`src/rtl/sensor_conditioner_pkg.sv`:
```
// Shared constants and fault-FSM encoding for the sensor conditioner.
package sensor_conditioner_pkg;

    localparam int unsigned DEB_LEN_DEF   = 50000;
    localparam int unsigned FAULT_LEN_DEF = 500000;
    localparam int unsigned CNT_W         = 16;
    localparam int unsigned TMR_W         = 20;
    localparam int unsigned NUM_CH        = 4;

    // Channel slots inside the debounced level vector
    localparam int unsigned CH_US   = 0;
    localparam int unsigned CH_BS   = 1;
    localparam int unsigned CH_VS   = 2;
    localparam int unsigned CH_ADUB = 3;

    typedef enum logic [1:0] {
        ST_OK      = 2'd0,
        ST_SUSPECT = 2'd1,
        ST_FAULT   = 2'd2,
        ST_RECOVER = 2'd3
    } fault_state_e;

endpackage

```
`src/rtl/debounce_ch.sv`:
```
// One input channel: 2-flop synchronizer, disagreement counter and stable level flop.
module debounce_ch
    import sensor_conditioner_pkg::*;
#(
    parameter int unsigned DEB_LEN = DEB_LEN_DEF
) (
    input  logic clk,
    input  logic rst_n,
    input  logic raw,
    output logic stable,
    output logic stable_nxt_c
);

    logic             sync1_q, sync1_d;
    logic             sync2_q, sync2_d;
    logic             stable_q, stable_d;
    logic [CNT_W-1:0] cnt_q, cnt_d;

    // Counter only runs while the synced level disagrees; it never exceeds DEB_LEN-1
    always_comb begin
        sync1_d  = raw;
        sync2_d  = sync1_q;
        stable_d = stable_q;
        cnt_d    = '0;
        if (sync2_q != stable_q) begin
            if (cnt_q == CNT_W'(DEB_LEN - 1)) begin
                stable_d = sync2_q;
            end else begin
                cnt_d = cnt_q + CNT_W'(1);
            end
        end
    end

    always_ff @(posedge clk) begin
        if (!rst_n) begin
            sync1_q  <= 1'b0;
            sync2_q  <= 1'b0;
            stable_q <= 1'b0;
            cnt_q    <= '0;
        end else begin
            sync1_q  <= sync1_d;
            sync2_q  <= sync2_d;
            stable_q <= stable_d;
            cnt_q    <= cnt_d;
        end
    end

    assign stable       = stable_q;
    assign stable_nxt_c = stable_d;

endmodule

```
`src/rtl/sensor_conditioner.sv`:
```
// Debounces four irrigation sensors, flags inconsistent tank level sensors and pulses Chg on updates.
module sensor_conditioner
    import sensor_conditioner_pkg::*;
#(
    parameter int unsigned DEB_LEN   = DEB_LEN_DEF,
    parameter int unsigned FAULT_LEN = FAULT_LEN_DEF
) (
    input  logic Clk,
    input  logic Rst,
    input  logic Us_raw,
    input  logic Bs_raw,
    input  logic Vs_raw,
    input  logic Adub_raw,
    output logic Us,
    output logic Bs,
    output logic Vs,
    output logic Adub,
    output logic Chg,
    output logic Fault
);

    logic [NUM_CH-1:0] raw_vec;
    logic [NUM_CH-1:0] stab_vec;
    logic [NUM_CH-1:0] stab_nxt_vec;

    fault_state_e      state_q, state_d;
    logic [TMR_W-1:0]  timer_q, timer_d;
    logic [4:0]        out_q, out_d;
    logic [NUM_CH:0]   prev_q, prev_d;
    logic              chg_q, chg_d;
    logic              fault_d;
    logic              incons_c;

    assign raw_vec = {Adub_raw, Vs_raw, Bs_raw, Us_raw};

    for (genvar i = 0; i < NUM_CH; i++) begin : g_ch
        debounce_ch #(
            .DEB_LEN(DEB_LEN)
        ) u_ch (
            .clk         (Clk),
            .rst_n       (Rst),
            .raw         (raw_vec[i]),
            .stable      (stab_vec[i]),
            .stable_nxt_c(stab_nxt_vec[i])
        );
    end

    // High mark wet while low mark dry cannot happen with healthy sensors
    assign incons_c = stab_vec[CH_VS] & ~stab_vec[CH_BS];

    always_comb begin
        state_d = state_q;
        timer_d = '0;
        case (state_q)
            ST_OK: begin
                if (incons_c) state_d = ST_SUSPECT;
            end
            ST_SUSPECT: begin
                if (!incons_c) begin
                    state_d = ST_OK;
                end else if (timer_q == TMR_W'(FAULT_LEN - 1)) begin
                    state_d = ST_FAULT;
                end else begin
                    timer_d = timer_q + TMR_W'(1);
                end
            end
            ST_FAULT: begin
                if (!incons_c) state_d = ST_RECOVER;
            end
            ST_RECOVER: begin
                if (incons_c) begin
                    state_d = ST_FAULT;
                end else if (timer_q == TMR_W'(FAULT_LEN - 1)) begin
                    state_d = ST_OK;
                end else begin
                    timer_d = timer_q + TMR_W'(1);
                end
            end
            default: state_d = ST_OK;
        endcase

        fault_d = (state_d == ST_FAULT) || (state_d == ST_RECOVER);

        // Tank reads empty while faulted; internal levels keep tracking
        out_d = {stab_nxt_vec[CH_US],
                 stab_nxt_vec[CH_BS] & ~fault_d,
                 stab_nxt_vec[CH_VS] & ~fault_d,
                 stab_nxt_vec[CH_ADUB],
                 fault_d};

        prev_d = {stab_vec, out_q[0]};
        chg_d  = (prev_d != prev_q);
    end

    always_ff @(posedge Clk) begin
        if (!Rst) begin
            state_q <= ST_OK;
            timer_q <= '0;
            out_q   <= '0;
            prev_q  <= '0;
            chg_q   <= 1'b0;
        end else begin
            state_q <= state_d;
            timer_q <= timer_d;
            out_q   <= out_d;
            prev_q  <= prev_d;
            chg_q   <= chg_d;
        end
    end

    assign Us    = out_q[4];
    assign Bs    = out_q[3];
    assign Vs    = out_q[2];
    assign Adub  = out_q[1];
    assign Fault = out_q[0];
    assign Chg   = chg_q;

endmodule

```
`config.mk`:
```
export PLATFORM = asap7
export DESIGN_NAME = sensor_conditioner
export DESIGN_NICKNAME = d
export VERILOG_FILES = /design/src/rtl/sensor_conditioner_pkg.sv /design/src/rtl/debounce_ch.sv /design/src/rtl/sensor_conditioner.sv
export SDC_FILE = /design/constraint.sdc
export NUM_CORES = 1
export LEC_CHECK = 0
export ABC_CLOCK_PERIOD_IN_PS = 292
export BUFFER_PORTS_ARGS = -buffer_cell BUFx4_ASAP7_75t_R
export CORE_MARGIN = 1
export CORE_UTILIZATION = 34
export CORNER = BC
export CTS_BUF_LIST = BUFx4_ASAP7_75t_R
export CTS_CLUSTER_DIAMETER = 5
export CTS_CLUSTER_SIZE = 30
export DETAILED_ROUTE_END_ITERATION = 10
export SYNTH_ARGS = -nofsm -noshare
export SYNTH_HDL_FRONTEND = slang
export SYNTH_SLANG_ARGS = --single-unit
```
`constraint.sdc`:
```
# times in ps, capacitances in fF
create_clock -name Clk -period 292 [get_ports Clk]
set_clock_uncertainty 10 [all_clocks]
set_input_delay 43.8 -clock Clk [delete_from_list [all_inputs] [get_ports Clk]]
set_output_delay 43.8 -clock Clk [all_outputs]
set_load 2 [all_outputs]
```
==> results.md, run 1 <==
- Outcome: complete, no violations
- Area grow syn2layout: 7.46%
- Count leader, synth: DFFHQNx1
- Post-CTS sizing: 0
- Post-Synthesis Cell Area: 65.9 um2
- Post-layout min period: 235 ps
- Initial drt markers: 79
- Worst-path cell chain: OR5x1, OR5x1, OR4x1, XOR2x2, AND2x4
- Ys async rst share: 0%
- Number of CTS-inserted buffers: 9
- Via/cell ratio: 6.43
- Post-CTS Setup Inserts: 0
- CP Capture Type: register
- Final setup TNS: 0 ps
- RSZ-0062 raised after global routing: no
- Nets: 496
- Wire per inst: 1.57 um
- Synth top area share: 46.9%
- Top FF cell, synth: DFFHQNx1
- Critical path class: register to register
- Reg clk slew, reported paths: 22 ps
- Congestion Overflow GR: 0
- IO buf count: 11
- Ys Warns: 1
- H-tree levels: 3
- PwrDens: 11800 mW/mm2
- Synth Register Bits: 106
- GRT Total Usage: 4.83%
- Crit path buf inv count: 0
- GPL Wtd Cong: 0.526
- Crit share post-route: 80.5%
- Final antenna-violating net count: 0
- Cell taking the most area after synthesis: DFFHQNx1
- Placement Cell Area: 69.1 um2
- Syn nets: 479
- Core box area: 191 um2
- Routed Wire Length: 938 um
- Largest net degree at the start of global routing: 26
- Layout fillers: 890
- Die width: 15.9 um
- Max stage delay on crit path: 51 ps
- Final Hold Fails: 0
- Top cells by area, synth: DFFHQNx1 47%, AND3x1 10%, NAND2x1 8.5%
- Die area: 254 um2
- Pre-antenna DRT Iters: 2
- M4 wire len: 44 um
- Site Rows: 51
- Routed length on M3: 463 um
- Clock tree sinks: 106
- CP Max Fanout: 6
- Clk root buf: BUFx4
- Initial Util: 34.5%
- Netlist cell types: 24
- Chip height: 15.9 um
- Startpoint Class: register
- P_leak: 43.2 nW
- Post-cts hold buffer count: 4
- Slew Viols, Final: 0
- Highest-delay cell along the critical path: DFFHQNx1
- Vias: 3830
- Max Root-Sink Buffers: 2
- Skew-Pair Late Insertion Delay: 49 ps
- Worst Hold Class: input pin to register
- Maxcap violations: 0
- Most frequent cells after synthesis: 106 x DFFHQNx1, 76 x AND3x1, 64 x NAND2x1
- Fmax: 4.25 GHz
- Vias in the first global route: 3748
- Post-synthesis sequential area ratio: 46.9%
- Syn Inst Count: 473
- Finished Core Util: 37.1%
- Syn_area_per_cell: 0.139 um2
- Diode count: 0
- Drc violations: 0
- Max IR drop VDD: 0.00321 V
- Post-route cell area: 70.8 um2
- Global-route wire length before repair: 1.61 mm
- Rel. slew slack: 81.5%
- Worst EP required: 324 ps
- Final setup vio count: 0
- Share of layout cells above drive strength 1: 27.1%
- CTS tree: done
- CP top delay family: simple AND/OR/NAND/NOR gates
- Io pins: 12
- M2 wire length: 413 um
- Critical path arrival: 267 ps
- Worst-margin pin slew: 59.2 ps
- CP dominant cell by count: OR5x1
- Final HPWL from detailed placement: 677 um
## worst register-to-register path: stages (launching register included)
cell      delay [ps]
DFFHQNx1          51
OR5x1             46
OR5x1             48
OR4x1             34
XOR2x2            27
AND2x4            13
## cell families (layout without fill, tap and decap cells)
group | count (synthesis) | in the layout | share of synthesized area (%)
AO/OA/AOI/OAI | 23 | 23 | 4.05
XOR/XNOR | 27 | 27 | 6.57
buffers and inverters | 37 | 58 | 3.23
flip-flops | 106 | 106 | 46.9
AND/OR/NAND/NOR | 280 | 280 | 39.2
## stage by stage
stage	worst slack, ps	instances	total power [mW]	hold WS [ps]
after floorplan	60.7	473	0.581	22.8
after global placement	59.1	577	0.584	23.3
final	56.9	596	0.834	11.3
after global routing	53.4	596	0.856	7.75
after detailed placement	56.2	577	0.584	23.5
after CTS	59.0	596	0.841	9.01
## cell type report
| cell class | instances | area [um2] | share of cell area [%] |
|---|---|---|---|
| repair buffers | 16 | 1.50 | 2.12 |
| multi-input cells | 330 | 32.9 | 46.4 |
| well taps | 102 | 2.97 | 4.20 |
| clock inverters | 4 | 0.262 | 0.371 |
| flip-flops and latches | 106 | 30.9 | 43.6 |
| clock buffers | 11 | 1.12 | 1.59 |
| inverters | 27 | 1.18 | 1.67 |
## layout by cell type (no fill, tap or decap)
cell type	instances
DFFHQNx1	106
INVx1	27
NAND2x1	64
INVx2	3
BUFx4	22
BUFx3	1
AND3x1	76
OR2x2	27
OAI21x1	16
NOR2x1	7
OA211x2	5
AND5x1	3
INVx4	1
AND2x4	2
XOR2x2	27
NOR3x1	1
BUFx2	4
OR4x2	3
OR3x2	4
OR4x1	14
AOI21x1	1
OR2x4	3
AND2x2	30
OR3x4	1
OA21x2	1
OR3x1	24
OR5x1	21
## state kept, by name (all words and copies together), names as in the netlist
| name | flops |
|---|---|
| g_ch.u_ch.stable | 2 |
| timer_q | 20 |
| g_ch.u_ch.cnt_q | 64 |
| g_ch.u_ch.sync2_q | 4 |
| prev_q | 5 |
| g_ch.u_ch.sync1_q | 4 |
| out_q | 5 |
| state_q | 1 |
| Chg | 1 |
## power breakdown
group,leakage [nW],switching [mW],internal [mW]
logic,24.8,0.00754,0.00771
registers,17.5,0.00216,0.545
clock network,1.00,0.176,0.0958
## path summary, 6_finish.rpt
kind / from / cells past startpoint / endpoint / slack, ps
worst min-delay path: Vs_raw / 3 / g_ch[2].u_ch.sync1_q / 11
worst max-delay path: g_ch[3].u_ch.cnt_q[0] / 5 / g_ch[3].u_ch.cnt_q[15] / 57
worst min register to register: g_ch[2].u_ch.sync1_q / 1 / g_ch[2].u_ch.sync2_q / 22
worst max register to register: g_ch[3].u_ch.cnt_q[0] / 5 / g_ch[3].u_ch.cnt_q[15] / 57
## layer usage
layer | share of wire (%) | global-route usage [%] | up-vias
M7 | 0 | 0 | -
M6 | 0 | 0 | 0
M5 | 1.7 | 1.20 | 0
M4 | 4.7 | 2.10 | 20
M3 | 49 | 9.76 | 96
M2 | 44 | 10.5 | 2056
M1 | - | - | 1658
No activity file was read; power rests on OpenSTA's default activity.
==> run 2, diff against run 1 <==
- ABC_CLOCK_PERIOD_IN_PS: 292 -> 220
- clock period: 292 -> 220 ps (I/O delays scaled with it)
==> results.md, run 2 (synthesis gave the netlist of run 1 again) <==
- Maxcap violations: 0 (unchanged)
- Vias in the first global route: 4089 (+9.1%)
- Most common cell after layout, fill and taps aside: DFFHQNx1
- Pwr Total: 1.14 mW (+37%)
- Hold EP: g_ch[1].u_ch.cnt_q[0]
- Final Hold Fails: 0 (unchanged)
- CTS tree: done
- Final setup TNS: 0 ps (unchanged)
- Critical path class: register to register
- Startpoint Class: register
- Site Rows: 51 (unchanged)
- Worst R2R End: timer_q[14]
- Commonest non-fill, non-tap cells in the layout: 106 x DFFHQNx1, 76 x AND3x1, 64 x NAND2x1
- Pre-antenna DRT Iters: 2 (unchanged)
- Skew-Pair Late Insertion Delay: 51 ps (about the same)
- Final antenna-violating net count: 0 (unchanged)
- Crit share post-route: 94.5% (+14 points)
- Area grow syn2layout: 16.1%
- GRT Total Usage: 5.18% (+0.34 points)
- Critical path arrival: 241 ps (-26 ps)
- Post-route cell area: 76.5 um2 (+8.1%)
- Post-CTS sizing: 0 (unchanged)
- Final setup vio count: 0 (unchanged)
- Core box area: 191 um2 (unchanged)
- Nets: 556 (+12%)
- Worst Hold Class: input pin to register
- Largest register by flop count: g_ch.u_ch.cnt_q
- CP Capture Type: register
- Vias: 4109 (+7.3%)
- Fmax: 4.81 GHz (+13%)
- Outcome: complete, no violations
- RSZ-0062 raised after global routing: no
- Clock tree sinks: 106 (unchanged)
- IO buf count: 11 (unchanged)
- Number of CTS-inserted buffers: 9 (unchanged)
- Slew Viols, Final: 0 (unchanged)
- Routed Wire Length: 998 um (+6.4%)
- P_leak: 51.6 nW (+19%)
- Clk root buf: BUFx4
- Top Registers: g_ch.u_ch.cnt_q x64, timer_q x20
- Worst Hold Depth: 3 (unchanged)
- Worst EP required: 253 ps (-71 ps)
- Finished Core Util: 40.0% (+3.0 points)
- Io pins: 12 (unchanged)
- Post-layout min period: 208 ps (-27.2 ps)
- Rel. slew slack: 83.0% (+1.5 points)
- Worst-margin pin slew: 54.5 ps (-4.76 ps)
- Final HPWL from detailed placement: 740 um (+9.4%)
- Diode count: 0 (unchanged)
- GPL Wtd Cong: 0.538 (+2.4%)
- Largest register FFs: 64 (unchanged)
- M4 wire len: 49 um (+11%)
- Wire per inst: 1.52 um (-3.5%)
- Post-cts hold buffer count: 12 (+8)
- Max Root-Sink Buffers: 2 (unchanged)
- CP Max Fanout: 6 (unchanged)
- Max IR drop VDD: 0.00459 V (+43%)
- Global-route wire length before repair: 1.73 mm (+7.7%)
- Placement Cell Area: 73.7 um2 (+6.6%)
- Die width: 15.9 um (unchanged)
- R2R Setup Slk: 12 ps (-45 ps)
- PwrDens: 14900 mW/mm2 (+26%)
- Reg-to-reg startpoint: timer_q[3]
- Reg clk slew, reported paths: 24 ps (+2 ps)
- Largest net degree at the start of global routing: 19 (-27%)
- Die area: 254 um2 (unchanged)
- Chip height: 15.9 um (unchanged)
- Initial drt markers: 77 (-2.5%)
- M2 wire length: 435 um (+5.3%)
- Drc violations: 0 (unchanged)
- Share of layout cells above drive strength 1: 35.1% (+8.0 points)
- R2R cell count: 5 (unchanged)
- Via/cell ratio: 6.25 (-2.7%)
- HP Start: Rst
- H-tree levels: 3 (unchanged)
- Congestion Overflow GR: 0 (unchanged)
- Routed length on M3: 496 um (+7.1%)
- Initial Util: 34.5% (unchanged)
- Post-CTS Setup Inserts: 0 (unchanged)
-- run 2: report_power, final --
group	internal (mW)	switching (mW)
Sequential	0.723	0.00197
Clock	0.122	0.266
Combinational	0.0140	0.0117
-- run 2: critical path, cell delays in order, from the launching register on --
cell and delay, ps:
DFFHQNx1 41, OR5x1 37, OR3x1 33, OR4x2 39
XOR2x2 27, AND2x4 13
-- run 2: cell type report --
type / instances / area (um2)
Clock buffer: 9 / 0.919
Fill cell: 918 / 115
Inverter: 27 / 1.18
Multi-Input combinational cell: 330 / 32.9
Timing Repair Buffer: 76 / 6.63
Clock inverter: 7 / 1.05
Sequential cell: 106 / 30.9
Tap cell: 102 / 2.97
-- run 2: worst max-delay path by stage --
stage / start / to
finish: timer_q[3] / timer_q[14]
global route: timer_q[4] / timer_q[14]
CTS: timer_q[4] / timer_q[14]
detailed placement: timer_q[4] / timer_q[14]
global placement: timer_q[4] / timer_q[14]
floorplan: timer_q[0] / timer_q[14]
-- run 2: stage by stage --
step	instances	hold WS, ps	worst slack [ps]
floorplan	473	22.8	-11.3
global placement	629	23.4	10.3
detailed placement	629	23.1	8.59
CTS	657	6.16	12.1
global route	657	6.34	6.00
finish	657	8.00	12.1
-- run 2: metal layers --
layer  global-route usage [%]  vias to the layer above  part of all wire [%]
M1                          -                     1779                     -
M2                       11.6                     2230                    44
M3                       10.5                       85                    50
M4                       1.80                       15                   4.9
M5                       1.28                        0                   1.8
M6                          0                        0                     0
M7                          0                        -                     0
==> run 3, diff against run 2 <==
- CORE_UTILIZATION: 34 -> 64
- PLACE_DENSITY: not set -> 0.84
==> results.md, run 3 (synthesis gave the netlist of run 1 again) <==
- Commonest non-fill, non-tap cells in the layout: 106 x DFFHQNx1, 76 x AND3x1, 64 x NAND2x1
- Io pins: 12 (unchanged)
- Final antenna-violating net count: 0 (unchanged)
- Pre-antenna DRT Iters: 4 (+2)
- Diode count: 0 (unchanged)
- Maxcap violations: 0 (unchanged)
- Worst-margin pin slew: 53.5 ps (-0.979 ps)
- GPL Wtd Cong: 0.516 (-4.2%)
- Largest register FFs: 64 (unchanged)
- Site Rows: 37 (-27%)
- Worst-path cell chain: OR3x2, OR3x1, OR4x2, XOR2x2, AND2x4
- Startpoint Class: register
- Internal cell power: 0.849 mW (-1.1%)
- Vias: 4171 (+1.5%)
- Nets: 549 (-1.3%)
- Drc violations: 0 (unchanged)
- Final setup vio count: 0 (unchanged)
- Critical path class: register to register
- Post-layout min period: 216 ps (+8.05 ps)
- P_leak: 50.5 nW (-2.2%)
- PwrDens: 14800 mW/mm2 (-0.36%)
- Share of layout cells above drive strength 1: 34.3% (-0.83 points)
- Largest register by flop count: g_ch.u_ch.cnt_q
- GRT Total Usage: 8.42% (+3.2 points)
- Highest-delay cell along the critical path: DFFHQNx1
- Rel. slew slack: 83.3% (+0.31 points)
- Fmax: 4.63 GHz (-3.7%)
- Most common cell after layout, fill and taps aside: DFFHQNx1
- Vias in the first global route: 4103 (+0.34%)
- Max Root-Sink Buffers: 2 (unchanged)
- Clk root buf: BUFx4
- Switching Share: 23.2% (-1.4 points)
- Max IR drop VDD: 0.00817 V (+78%)
- Reg clk slew, reported paths: 22 ps (-2 ps)
- Final HPWL from detailed placement: 716 um (-3.3%)
- H-tree levels: 3 (unchanged)
- CP Capture Type: register
- Max stage delay on crit path: 53 ps (+12 ps)
- Post-CTS sizing: 0 (unchanged)
- Via/cell ratio: 6.71 (+7.2%)
- Worst Hold Class: input pin to register
- Core box area: 101 um2 (-47%)
- Initial drt markers: 89 (+16%)
- Critical path arrival: 248 ps (+7 ps)
- RSZ-0062 raised after global routing: no
- Skew-Pair Late Insertion Delay: 49 ps (-2 ps)
- Final Hold Fails: 0 (unchanged)
- Initial Util: 65.3% (+31 points)
- IO buf count: 11 (unchanged)
- Wire per inst: 1.56 um (+2.8%)
- Clock power share: 32.1% (-2.0 points)
- Number of CTS-inserted buffers: 9 (unchanged)
- CTS tree: done
- Layout fillers: 499 (-46%)
- Final setup TNS: 0 ps (unchanged)
- Seq pwr share: 65.6% (+1.9 points)
- Congestion Overflow GR: 0 (unchanged)
- Global-route wire length before repair: 1.69 mm (-2.6%)
- Net Sw Power: 0.256 mW (-8.5%)
- Area grow syn2layout: 13.1%
- Slew Viols, Final: 0 (unchanged)
- Crit share post-route: 98.2% (+3.7 points)
- Die area: 148 um2 (-42%)
- CP Max Fanout: 6 (unchanged)
- Largest net degree at the start of global routing: 17 (-2)
- Chip height: 12.1 um (-24%)
- Outcome: complete, no violations
- Die width: 12.1 um (-24%)
- Clock tree sinks: 106 (unchanged)
- Top Registers: g_ch.u_ch.cnt_q x64, timer_q x20
- Worst EP required: 252 ps (about the same)
- Routed Wire Length: 971 um (-2.7%)
- Comb power frac: 2.3% (about the same)
- Pwr Total: 1.11 mW (-3.0%)
==> run 3: power groups by stage <==
stage	clock network (mW)	logic [mW]	registers, mW
final	0.354	0.0256	0.725
after global routing	0.373	0.0267	0.725
after CTS	0.357	0.0251	0.725
after detailed placement	0	0.0211	0.755
after global placement	0	0.0209	0.755
after floorplan	0	0.0153	0.756
==> run 3: routing by layer <==
metal  share of wire, %  global-route usage, %  wire (um)  vias to the layer above
M1                    -                      -          -                     1765
M2                   39                   17.8        381                     2250
M3                   54                   18.4        522                      132
M4                  4.6                   1.83         45                       24
M5                  2.2                   2.81         21                        0
M6                    0                      0          0                        0
M7                    0                      0          0                        -
==> run 3: final timing paths <==
path,from,end,slack [ps],cells after the start
setup / recovery,timer_q[6],timer_q[14],4,5
hold / removal,Rst,prev_q[0],9,3
setup reg to reg,timer_q[6],timer_q[14],4,5
hold reg to reg,g_ch[0].u_ch.sync1_q,g_ch[0].u_ch.sync2_q,22,1
==> run 3: repair_timing <==
action / CTS / global route
hold endpoints to repair: 8 / 1
endpoints found under the setup margin: 0 / 0
hold buffers: 10 / 1
setup buffers: 0 / 0
==> run 3: per-stage QoR <==
stage | hold slack [ps] | setup slack (ps) | std cells | cell area, um2 | util (%)
3_3_place_gp | 23.4 | 7.96 | 595 | 72.3 | 71.7
4_1_cts | 0.526 | 6.46 | 621 | 74.5 | 73.8
5_1_grt | 7.27 | 1.55 | 622 | 74.5 | 73.9
2_1_floorplan | 22.8 | -11.3 | 473 | 65.9 | -
6_report | 9.39 | 4.03 | 622 | 74.5 | 73.9
3_5_place_dp | 23.1 | 5.19 | 595 | 72.3 | 71.7
==> run 3: worst max-delay path: cells and delay by family (launching register included) <==
kind / cells / cell delay [ps]
AND/OR/NAND/NOR: 4 / 119
flip-flops: 1 / 53
XOR/XNOR: 1 / 27
==> run 3: cell type report <==
| type | count | area [um2] | area share [%] |
|---|---|---|---|
| well taps | 74 | 2.16 | 2.90 |
| clock inverters | 7 | 0.467 | 0.626 |
| multi-input cells | 330 | 32.9 | 44.1 |
| inverters | 27 | 1.18 | 1.58 |
| repair buffers | 69 | 6.04 | 8.10 |
| flip-flops and latches | 106 | 30.9 | 41.5 |
| clock buffers | 9 | 0.919 | 1.23 |
